<file path="config.mk">
export PLATFORM = asap7
export DESIGN_NAME = bus_arbiter
export DESIGN_NICKNAME = d
export VERILOG_FILES = /design/src/rtl/bus_arbiter.sv
export SDC_FILE = /design/constraint.sdc
export NUM_CORES = 1
export LEC_CHECK = 0
export CORE_ASPECT_RATIO = 0.6
export CORE_MARGIN = 1.5
export CORE_UTILIZATION = 60
export CORNER = TC
export CTS_CLUSTER_SIZE = 25
export DETAILED_ROUTE_END_ITERATION = 7
export DONT_BUFFER_PORTS = 1
export GPL_TIMING_DRIVEN = 0
export PLACE_DENSITY = 0.78
export SLEW_MARGIN = 30
export SYNTH_ARGS = -nofsm -noshare
export SYNTH_HDL_FRONTEND = slang
export SYNTH_SLANG_ARGS = --single-unit
</file>
<file path="constraint.sdc">
# times in ps, capacitances in fF
create_clock -name clock -period 500 [get_ports clock]
set_clock_uncertainty 10 [all_clocks]
set_input_delay 25 -clock clock [delete_from_list [all_inputs] [get_ports clock]]
set_output_delay 25 -clock clock [all_outputs]
set_load 0.5 [all_outputs]
</file>
<file path="src/rtl/bus_arbiter.sv">
// bus_arbiter: CPU/device arbiter for one shared memory port with locked device bursts.
// Optional device starvation guard: define BUS_ARBITER_FAIRNESS_EN.
module bus_arbiter #(
  parameter int STARVE_LIMIT = 4
) (
  input  logic        clock,
  input  logic        reset,
  input  logic        cpu_req,
  input  logic        cpu_write,
  input  logic [15:0] cpu_address,
  input  logic [15:0] cpu_data_in,
  output logic        cpu_grant,
  output logic        cpu_stall,
  output logic        cpu_valid,
  output logic [15:0] cpu_data_out,
  input  logic        dev_req,
  input  logic        dev_write,
  input  logic        dev_lock,
  input  logic [15:0] dev_address,
  input  logic [15:0] dev_data_in,
  output logic        dev_grant,
  output logic        dev_valid,
  output logic [15:0] dev_data_out,
  output logic        mem_write_enable,
  output logic [15:0] mem_address,
  output logic [15:0] mem_data_out,
  input  logic [15:0] mem_data_in
);
  typedef enum logic [1:0] {IDLE, CPU, DEV, DEV_LOCKED} state_t;
  state_t state_q, state_d;
  logic fair_win, locked;
  logic cpu_rd_q, cpu_rd_d, dev_rd_q, dev_rd_d;
  logic [15:0] cpu_dout_q, cpu_dout_d, dev_dout_q, dev_dout_d;
`ifdef BUS_ARBITER_FAIRNESS_EN
  logic [2:0] starve_q, starve_d;
  assign fair_win = starve_q == 3'(STARVE_LIMIT);
  always_comb starve_d = (!dev_req || dev_grant) ? 3'd0 : (starve_q == 3'd7 ? starve_q : starve_q + 3'd1);
  always_ff @(posedge clock) starve_q <= reset ? 3'd0 : starve_d;
`else
  assign fair_win = STARVE_LIMIT < 0;
`endif
  // The lock only holds while dev_lock stays high; its falling cycle re-arbitrates.
  assign locked = state_q == DEV_LOCKED && dev_lock;
  always_comb begin
    cpu_grant = !reset && !locked && cpu_req && !(dev_req && fair_win);
    dev_grant = !reset && dev_req && !cpu_grant;
    cpu_stall = cpu_req && !cpu_grant;
    mem_write_enable = (cpu_grant && cpu_write) || (dev_grant && dev_write);
    mem_address = cpu_grant ? cpu_address : dev_grant ? dev_address : 16'd0;
    mem_data_out = cpu_grant ? cpu_data_in : dev_grant ? dev_data_in : 16'd0;
    state_d = (locked || (dev_grant && dev_lock)) ? DEV_LOCKED : dev_grant ? DEV : cpu_grant ? CPU : IDLE;
    cpu_rd_d = cpu_grant && !cpu_write;
    dev_rd_d = dev_grant && !dev_write;
    cpu_data_out = cpu_rd_q ? mem_data_in : cpu_dout_q;
    dev_data_out = dev_rd_q ? mem_data_in : dev_dout_q;
    cpu_dout_d = cpu_data_out;
    dev_dout_d = dev_data_out;
  end
  assign cpu_valid = cpu_rd_q;
  assign dev_valid = dev_rd_q;
  always_ff @(posedge clock) begin
    if (reset) begin
      state_q <= IDLE;
      cpu_rd_q <= 1'b0;
      dev_rd_q <= 1'b0;
      cpu_dout_q <= 16'd0;
      dev_dout_q <= 16'd0;
    end else begin
      state_q <= state_d;
      cpu_rd_q <= cpu_rd_d;
      dev_rd_q <= dev_rd_d;
      cpu_dout_q <= cpu_dout_d;
      dev_dout_q <= dev_dout_d;
    end
  end
endmodule

</file>
==> results of run 1 <==
flip-flops by register name (all words and copies together) (netlist names):
| register | count |
|---|---|
| cpu_dout_q | 16 |
| cpu_valid | 1 |
| dev_dout_q | 16 |
| dev_valid | 1 |
| state_q | 2 |
power by group:
part	internal [µW]	switching [µW]
clock network	17.5	27.1
logic	15.5	16.1
registers	87.9	1.21
total	121	44.4
cell families (layout without fill, tap and decap cells):
group           after synthesis  count (layout)
compound gates               69              69
buf+inv                      25              76
simple gates                 72              72
flops                        36              36
metal layers:
| metal | wire length (µm) | track usage [%] | vias to the layer above |
|---|---|---|---|
| M1 | - | - | 819 |
| M2 | 249 | 18.3 | 1105 |
| M3 | 318 | 16.4 | 266 |
| M4 | 146 | 6.81 | 92 |
| M5 | 98 | 5.74 | 0 |
| M6 | 0 | 0 | 0 |
| M7 | 0 | 0 | - |
final cells by class:
cell class	count	area, µm²
buffer	19	1.85
clock buffer	7	0.598
fill	196	9.89
inverter	6	0.292
multi-input combinational	141	14.6
sequential	36	10.5
tap	36	1.05
timing repair buffer	44	3.21
worst paths after layout:
check	start	endpoint	slack, ps	cells after the start
worst max-delay path	state_q[1]	mem_data_out[5]	198	6
worst min-delay path	mem_data_in[14]	cpu_dout_q[14]	2	4
worst max register to register	state_q[1]	cpu_valid	266	7
worst min register to register	dev_dout_q[6]	dev_dout_q[6]	57	2
synth_stat cells:
library cell  number  area [µm²]
AND3x1             1      0.0875
BUFx2             11       0.802
NOR2x2             2       0.292
BUFx12f            1       0.262
BUFx6f             3       0.437
AO32x2            14        1.84
AND2x2            35        3.06
NAND2x1           32        2.80
AO32x1            19        2.22
OA21x2             2       0.204
NOR2x1             1      0.0875
OAI21x1           32        3.73
INVx2              2       0.117
INVx1              4       0.175
BUFx3              4       0.350
AND4x2             1       0.117
AO21x1             2       0.175
DFFHQNx1          36        10.5
critical path, cell delays in order, from the launching register on:
cell and delay (ps):
DFFHQNx1 63, NOR2x2 16, AO21x1 23, BUFx6f 22, NOR2x2 23, BUFx6f 28
AO32x2 37
placed cells by master, fill, tap and decap left out:
| cell | n |
|---|---|
| BUFx3 | 4 |
| OAI21x1 | 32 |
| AND2x2 | 35 |
| AO32x2 | 14 |
| AND4x2 | 1 |
| NOR2x2 | 2 |
| BUFx4f | 2 |
| BUFx6f | 3 |
| BUFx12f | 1 |
| DFFHQNx1 | 36 |
| NOR2x1 | 1 |
| OA21x2 | 2 |
| NAND2x1 | 32 |
| AO32x1 | 19 |
| BUFx2 | 60 |
| INVx2 | 2 |
| AO21x1 | 2 |
| AND3x1 | 1 |
| INVx1 | 4 |
through the flow:
step / cells / hold WS (ps)
2_1_floorplan: 202 / 21.2
3_3_place_gp: 238 / 22.6
3_5_place_dp: 238 / 22.1
4_1_cts: 276 / 0.148
5_1_grt: 289 / 0.154
6_report: 289 / 2.08
what timing repair did:
| item | in CTS | in global routing |
|---|---|---|
| hold buffers | 31 | 13 |
| endpoints found under the hold margin | 36 | 17 |
| setup buffers | 0 | 0 |
==> impl_metrics.tcl, run 1 <==
set metrics [dict create \
    die_x_um 11.7 \
    die_y_um 8.22 \
    port_buffers 0 \
    cp.required_ps 465 \
    worst_pin_slew_ps 59.9 \
    synth.avg_cell_area_um2 0.135 \
    clk_pin_slew_worst_paths_ps 34 \
    critPathArrivalTime_ps 267 \
    start_kind "flop" \
    core_um2 42.0 \
    hold_violations 0 \
    cts_tree "done" \
    crit_path_max_fanout 10 \
    diodes 0 \
    fin_crit_ps 302 \
    first_pass_iters 4 \
    synthesis.area_um2 27.3 \
    grt_pass1_vias 2223 \
    grt_util_all_layers_pct 9.47 \
    synth-seq-cells 36 \
    syn_nets 289 \
    timing.fmax_ghz 3.31 \
    critical_path_class "reg2out" \
    post-route-period-util_pct 60.3 \
    peakVddDrop_v 0.00154 \
    total_leakage_power_uw 0.0306 \
    ys_types 18 \
    synth-xor-area-share_pct 0 \
    drive_above_1_share_pct 49.8 \
    syn_inst 202 \
    final_util_pct 76.5 \
    cts_root_buffer "BUFx2" \
    fin_tns_setup_ps 0 \
    worstSetupEndpointType "primary output" \
    setup_violations 0 \
    rows 18 \
    yosys_warnings 1 \
    post-dp-hpwl_um 661 \
    fin_ws_ps 198 \
    drv_slew 0 \
    slew_headroom_pct 81.3 \
    numCtsBuffers 5 \
    synth_comb_area_leader "compound AO/OA/AOI/OAI gates" \
    fin_area_um2 32.1 \
    synth-simple-area-share_pct 23.6 \
    die_area_um2 96.2 \
    synth_compound_area_share_pct 30.0 \
    fin_total_pwr_uw 165 \
    areaGrowthSynthToFinish_pct 17.8 \
    vias_per_cell 7.90 \
    clock_latency_ps 52 \
    outcome "finished, final reports clean" \
    wirelength_um 812 \
    grt_pass1_wl_um 1150 \
    clock_sinks 36 \
    grt_overflow 0 \
    initial_core_util_pct 64.9 \
    clock_path_buffers 2 \
    cap_violations 0 \
    rsz0062_at_grt "no" \
    antenna_left 0 \
    drc 0 \
    cts-resized-gates 0 \
    grt_max_degree 11 \
    dpl_cell_area_um2 28.3 \
    hp-class "in2reg" \
    synthAdderAreaFrac_pct 0 \
    powerDensity_nw_per_um2 5150 \
    place_congestion 0.587 \
    wl_per_cell_um 2.81 \
    ys_seq_area_share_pct 38.5 \
    h-tree-depth 2 \
    final_nets 340 \
    vias 2282 \
    place_ws_ps 263 \
    io_pins 157 \
    first_iter_violations 32 \
]
Power figures use the tool's default switching activity.
==> run 2, diff against run 1 <==
- clock period: 500 -> 290 ps (I/O delays scaled with it)
==> run 2 against run 1 <==
  * Final cell count up 11%
  * Power rose by 77%
  * Cell area rose by 8.4%
  * Die area did not move
  * Sequential cell count unchanged
  * Worst hold slack better by 4.2 ps
  * Global-route usage up 0.76 points
  * Sequential share of layout area down 2.5 points
  * Critical path type unchanged
  * Non-clock buffer count is 31 higher
  * Core utilization is 6.5 points higher
  * Register-to-register slack lost 220 ps
  * First-iteration DRC count rose by 63%
==> impl_metrics.tcl, run 2 (synthesized netlist as in run 1, its figures left out) <==
set metrics [dict create \
    outcome "finished, final reports clean" \
    reg_top3 "cpu_dout_q: 16 flops, dev_dout_q: 16 flops, state_q: 2 flops" \
    drc 0 \
    grt_util_all_layers_pct 10.2 \
    fin_total_pwr_uw 293 \
    finalHoldWorstSlack_ps 6.32 \
    r2r_setup_slack_ps 43 \
    diodes 0 \
    cp.required_ps 266 \
    wirelength_um 870 \
    critPathArrivalTime_ps 264 \
    io_pins 157 \
    final_util_pct 82.9 \
    core_um2 42.0 \
    hold_violations 0 \
    place_ws_ps 63.2 \
    fin_crit_ps 288 \
    rows 18 \
    multi_input_area_um2 14.7 \
    grt_overflow 0 \
    cpPeakStageDelay_ps 63 \
    first_pass_iters 4 \
    topRoutingLayerUsed "M5" \
    dp.cells 238 \
    fillers 187 \
    place_congestion 0.587 \
    grt_max_degree 11 \
    slowest_stage "DFFHQNx1" \
    final_cell_mix "82 x BUFx2, 36 x DFFHQNx1, 35 x AND2x2" \
    clock_path_buffers 2 \
    worstSetupEndpointType "primary output" \
    final_nets 372 \
    cts_root_buffer "BUFx2" \
    post-route-period-util_pct 99.4 \
    setup_violations 0 \
    cts_tree "done" \
    start_kind "flop" \
    crit_path_max_fanout 10 \
    die_area_um2 96.2 \
    rsz0062_at_grt "yes" \
    grt_pass1_wl_um 1240 \
    cap_violations 0 \
    peakVddDrop_v 0.00284 \
    hold_depth 5 \
    clock_latency_ps 52 \
    clk_pin_slew_worst_paths_ps 34 \
    wl_m4_um 163 \
    die_x_um 11.7 \
    total_leakage_power_uw 0.0347 \
    fin_ws_ps 1.63 \
    vias 2480 \
    wl_m2_um 260 \
    drive_above_1_share_pct 55.1 \
    slew_headroom_pct 81.1 \
    antenna_left 0 \
    crit_chain "NOR2x2 -> AO21x1 -> BUFx6f -> BUFx2 -> BUFx6f -> AO32x2" \
    timing.fmax_ghz 3.47 \
    powerDensity_nw_per_um2 8420 \
    clock_sinks 36 \
    instances_no_fill 321 \
    drv_slew 0 \
    crit_path_frequent_cell "BUFx6f" \
    initial_core_util_pct 64.9 \
    worst_pin_slew_ps 60.5 \
    first_iter_violations 52 \
    h-tree-depth 2 \
    numCtsBuffers 5 \
    wl_per_cell_um 2.71 \
    worst-r2r-cell-count 8 \
    wl_m3_um 346 \
    areaGrowthSynthToFinish_pct 27.8 \
    final_common_cell "BUFx2" \
    regArea_um2 10.5 \
    port_buffers 0 \
    hp-class "in2reg" \
    vias_per_cell 7.73 \
    critical_path_class "reg2out" \
    die_y_um 8.22 \
    post-dp-hpwl_um 661 \
    grt_pass1_vias 2378 \
]
-- run 2: per-layer routing --
metal	track usage [%]	vias up
M1	-	884
M2	19.0	1197
M3	18.9	304
M4	7.02	95
M5	5.78	0
M6	0	0
M7	0	-
-- run 2: critical path: cells and delay by family (launching register included) --
kind            cells  cell delay (ps)
compound gates      2               61
buf+inv             3               69
flops               1               63
simple gates        1               17
-- run 2: layout make-up --
cell class | instances | area share, %
Sequential cell | 36 | 30.2
Clock buffer | 7 | 1.72
Inverter | 6 | 0.838
Timing Repair Buffer | 75 | 16.5
Buffer | 19 | 5.53
Tap cell | 36 | 3.02
Multi-Input combinational cell | 142 | 42.2
-- run 2: repair_timing --
item,in CTS,in global routing
endpoints found under the setup margin,0,26
resized for setup,0,8
setup buffers,0,6
endpoints found under the hold margin,36,1
hold buffers,65,1
-- run 2: report_power, final --
| group | switching, µW | internal (µW) |
|---|---|---|
| clock | 47.1 | 30.2 |
| combinational | 30.0 | 32.2 |
| sequential | 2.09 | 152 |
| total | 79.2 | 214 |
-- run 2: path summary, 6_finish.rpt --
kind / startpoint / endpoint
worst max-delay path: state_q[0] / mem_data_out[5]
worst max register to register: state_q[0] / cpu_valid
worst min-delay path: cpu_write / cpu_valid
worst min register to register: dev_dout_q[5] / dev_dout_q[5]
-- run 2: stage by stage --
step | TNS [ps] | instance area (µm²)
final | 0 | 34.8
after global routing | -81.8 | 34.8
after global placement | 0 | 28.3
after CTS | 0 | 33.6
after floorplan | 0 | 27.3
after detailed placement | 0 | 28.3
==> run 3, diff against run 2 <==
- CELL_PAD_IN_SITES_DETAIL_PLACEMENT: unset -> 1
- CELL_PAD_IN_SITES_GLOBAL_PLACEMENT: unset -> 2
- CORE_UTILIZATION: 60 -> 34
- PLACE_DENSITY: 0.78 -> unset
- PLACE_DENSITY_LB_ADDON: unset -> 0.1
==> run 3 against run 2 <==
  * Sequential share of layout area shrank 0.11 points
  * First-iteration DRC count shrank 12%
  * Global-route usage shrank 2.8 points
  * Sequential power is essentially flat
  * Routed wire length grew 6.1%
  * Clock power grew 29%
  * Non-clock buffer count shrank 5
  * Critical endpoint is now mem_data_out[4]
==> impl_metrics.tcl, run 3 (synthesized netlist as in run 1, its figures left out) <==
set metrics [dict create \
    outcome "finished, final reports clean" \
    clkPwrFrac_pct 31.7 \
    antenna_left 0 \
    place_congestion 0.618 \
    numCtsBuffers 5 \
    powerDensity_nw_per_um2 8990 \
    critical_path_class "reg2out" \
    peakVddDrop_v 0.00173 \
    timing.critical_path.to "mem_data_out[4]" \
    clock_sinks 36 \
    areaGrowthSynthToFinish_pct 28.3 \
    post-route-period-util_pct 98.9 \
    instances_no_fill 331 \
    cts_root_buffer "BUFx4" \
    clk_pin_slew_worst_paths_ps 23 \
    first_pass_iters 2 \
    final_nets 367 \
    cts_tree "done" \
    timing.fmax_ghz 3.49 \
    setup_violations 0 \
    hp-class "in2reg" \
    first_iter_violations 46 \
    combPwrFrac_pct 19.3 \
    reg_top3 "cpu_dout_q: 16 flops, dev_dout_q: 16 flops, state_q: 2 flops" \
    grt_max_degree 12 \
    grt_util_all_layers_pct 7.45 \
    cap_violations 0 \
    worst-r2r-cell-count 7 \
    core_um2 77.6 \
    cp.required_ps 266 \
    vias_per_cell 7.28 \
    rows 25 \
    port_buffers 0 \
    regToRegEndpoint "cpu_valid" \
    r2r_setup_slack_ps 60 \
    fin_tns_setup_ps 0 \
    drive_above_1_share_pct 54.4 \
    wirelength_um 923 \
    initial_core_util_pct 35.1 \
    worstSetupEndpointType "primary output" \
    rsz0062_at_grt "yes" \
    final_util_pct 45.0 \
    drc 0 \
    worst_r2r_startpoint "state_q[0]" \
    grt_overflow 0 \
    start_kind "flop" \
    post-dp-hpwl_um 719 \
    wl_per_cell_um 2.79 \
    critPathLaunch "state_q[0]" \
    hold_violations 0 \
    critPathArrivalTime_ps 262 \
    fin_total_pwr_uw 314 \
    drv_slew 0 \
    clock_latency_ps 55 \
    worst_pin_slew_ps 59.6 \
    diodes 0 \
    die_y_um 9.93 \
    power_frac_seq_pct 49.0 \
    crit_path_max_fanout 9 \
    slew_headroom_pct 81.4 \
    final_cell_mix "77 x BUFx2, 36 x DFFHQNx1, 35 x AND2x2" \
    grt_pass1_vias 2447 \
    switching_power_uw 81.0 \
    total_leakage_power_uw 0.0342 \
    clock_path_buffers 2 \
    fin_crit_ps 287 \
    io_pins 157 \
    final_common_cell "BUFx2" \
    die_area_um2 145 \
    vias 2411 \
    p_sw_share_pct 25.8 \
    h-tree-depth 2 \
    die_x_um 14.6 \
    dp.cells 252 \
    internal_power_uw 233 \
    grt_pass1_wl_um 1320 \
]
==> run 3: cell types whose count changed in the layout (fill, tap and decap cells not counted) <==
cell / before / now
BUFx10: 0 / 1
INVx3: 0 / 1
BUFx6f: 7 / 5
BUFx4f: 2 / 0
BUFx3: 9 / 7
BUFx2: 82 / 77
BUFx4: 0 / 5
==> run 3: worst max-delay path, stage by stage, from the launching register on <==
cell	delay (ps)
DFFHQNx1	60
NOR2x2	17
AO21x1	25
BUFx6f	22
NOR2x2	25
BUFx3	28
AO32x1	27
==> run 3: how the worst min path moves through the flow <==
stage	start	depth (start not counted)	slack, ps	endpoint
floorplan	dev_write	2	11	dev_valid
global placement	dev_write	2	12	dev_valid
detailed placement	dev_write	2	12	dev_valid
CTS	cpu_write	5	2	cpu_valid
global route	cpu_write	5	4	cpu_valid
finish	mem_data_in[4]	5	3	dev_dout_q[4]
==> run 3: final cells by class <==
type                            instances  area (µm²)
Fill cell                             494        42.7
Multi-Input combinational cell        142        14.7
Sequential cell                        36        10.5
Timing Repair Buffer                   70        5.29
Buffer                                 19        1.85
Tap cell                               50        1.46
Clock buffer                            7       0.787
Inverter                                6       0.292
Clock inverter                          1      0.0729
==> run 3: layer usage <==
layer / up-vias / routed length (µm) / part of all wire, % / global-route usage (%)
M1: 875 / - / - / -
M7: - / 0 / 0 / 0
M4: 91 / 128 / 14 / 5.56
M2: 1229 / 335 / 36 / 13.8
M5: 0 / 91 / 9.9 / 3.71
M3: 216 / 368 / 40 / 13.7
M6: 0 / 0 / 0 / 0
==> run 3: power groups by stage <==
stage               registers [µW]  logic, µW  clock network, µW
floorplan                      160       37.1                  0
global placement               160       42.9                  0
detailed placement             160       43.6                  0
CTS                            154       58.8                101
global route                   154       64.3                107
finish                         154       60.6               99.5
==> run 3: repair_timing <==
action                                  in CTS  in global routing
setup buffers                                1                  1
endpoints found under the hold margin       36                  0
cloned                                       0                  4
resized for setup                            0                  5
pin swaps                                    1                  4
endpoints found under the setup margin       9                 30
hold buffers                                65                  0
==> run 3: stage by stage <==
| step | area, µm² | setup slack, ps | hold slack [ps] |
|---|---|---|---|
| 3_3_place_gp | 28.7 | 64.7 | 12.5 |
| 2_1_floorplan | 27.3 | 74.8 | 10.7 |
| 5_1_grt | 34.9 | -7.38 | 3.54 |
| 4_1_cts | 34.4 | 0.0302 | 2.18 |
| 3_5_place_dp | 28.7 | 62.4 | 12.2 |
| 6_report | 34.9 | 3.08 | 3.31 |
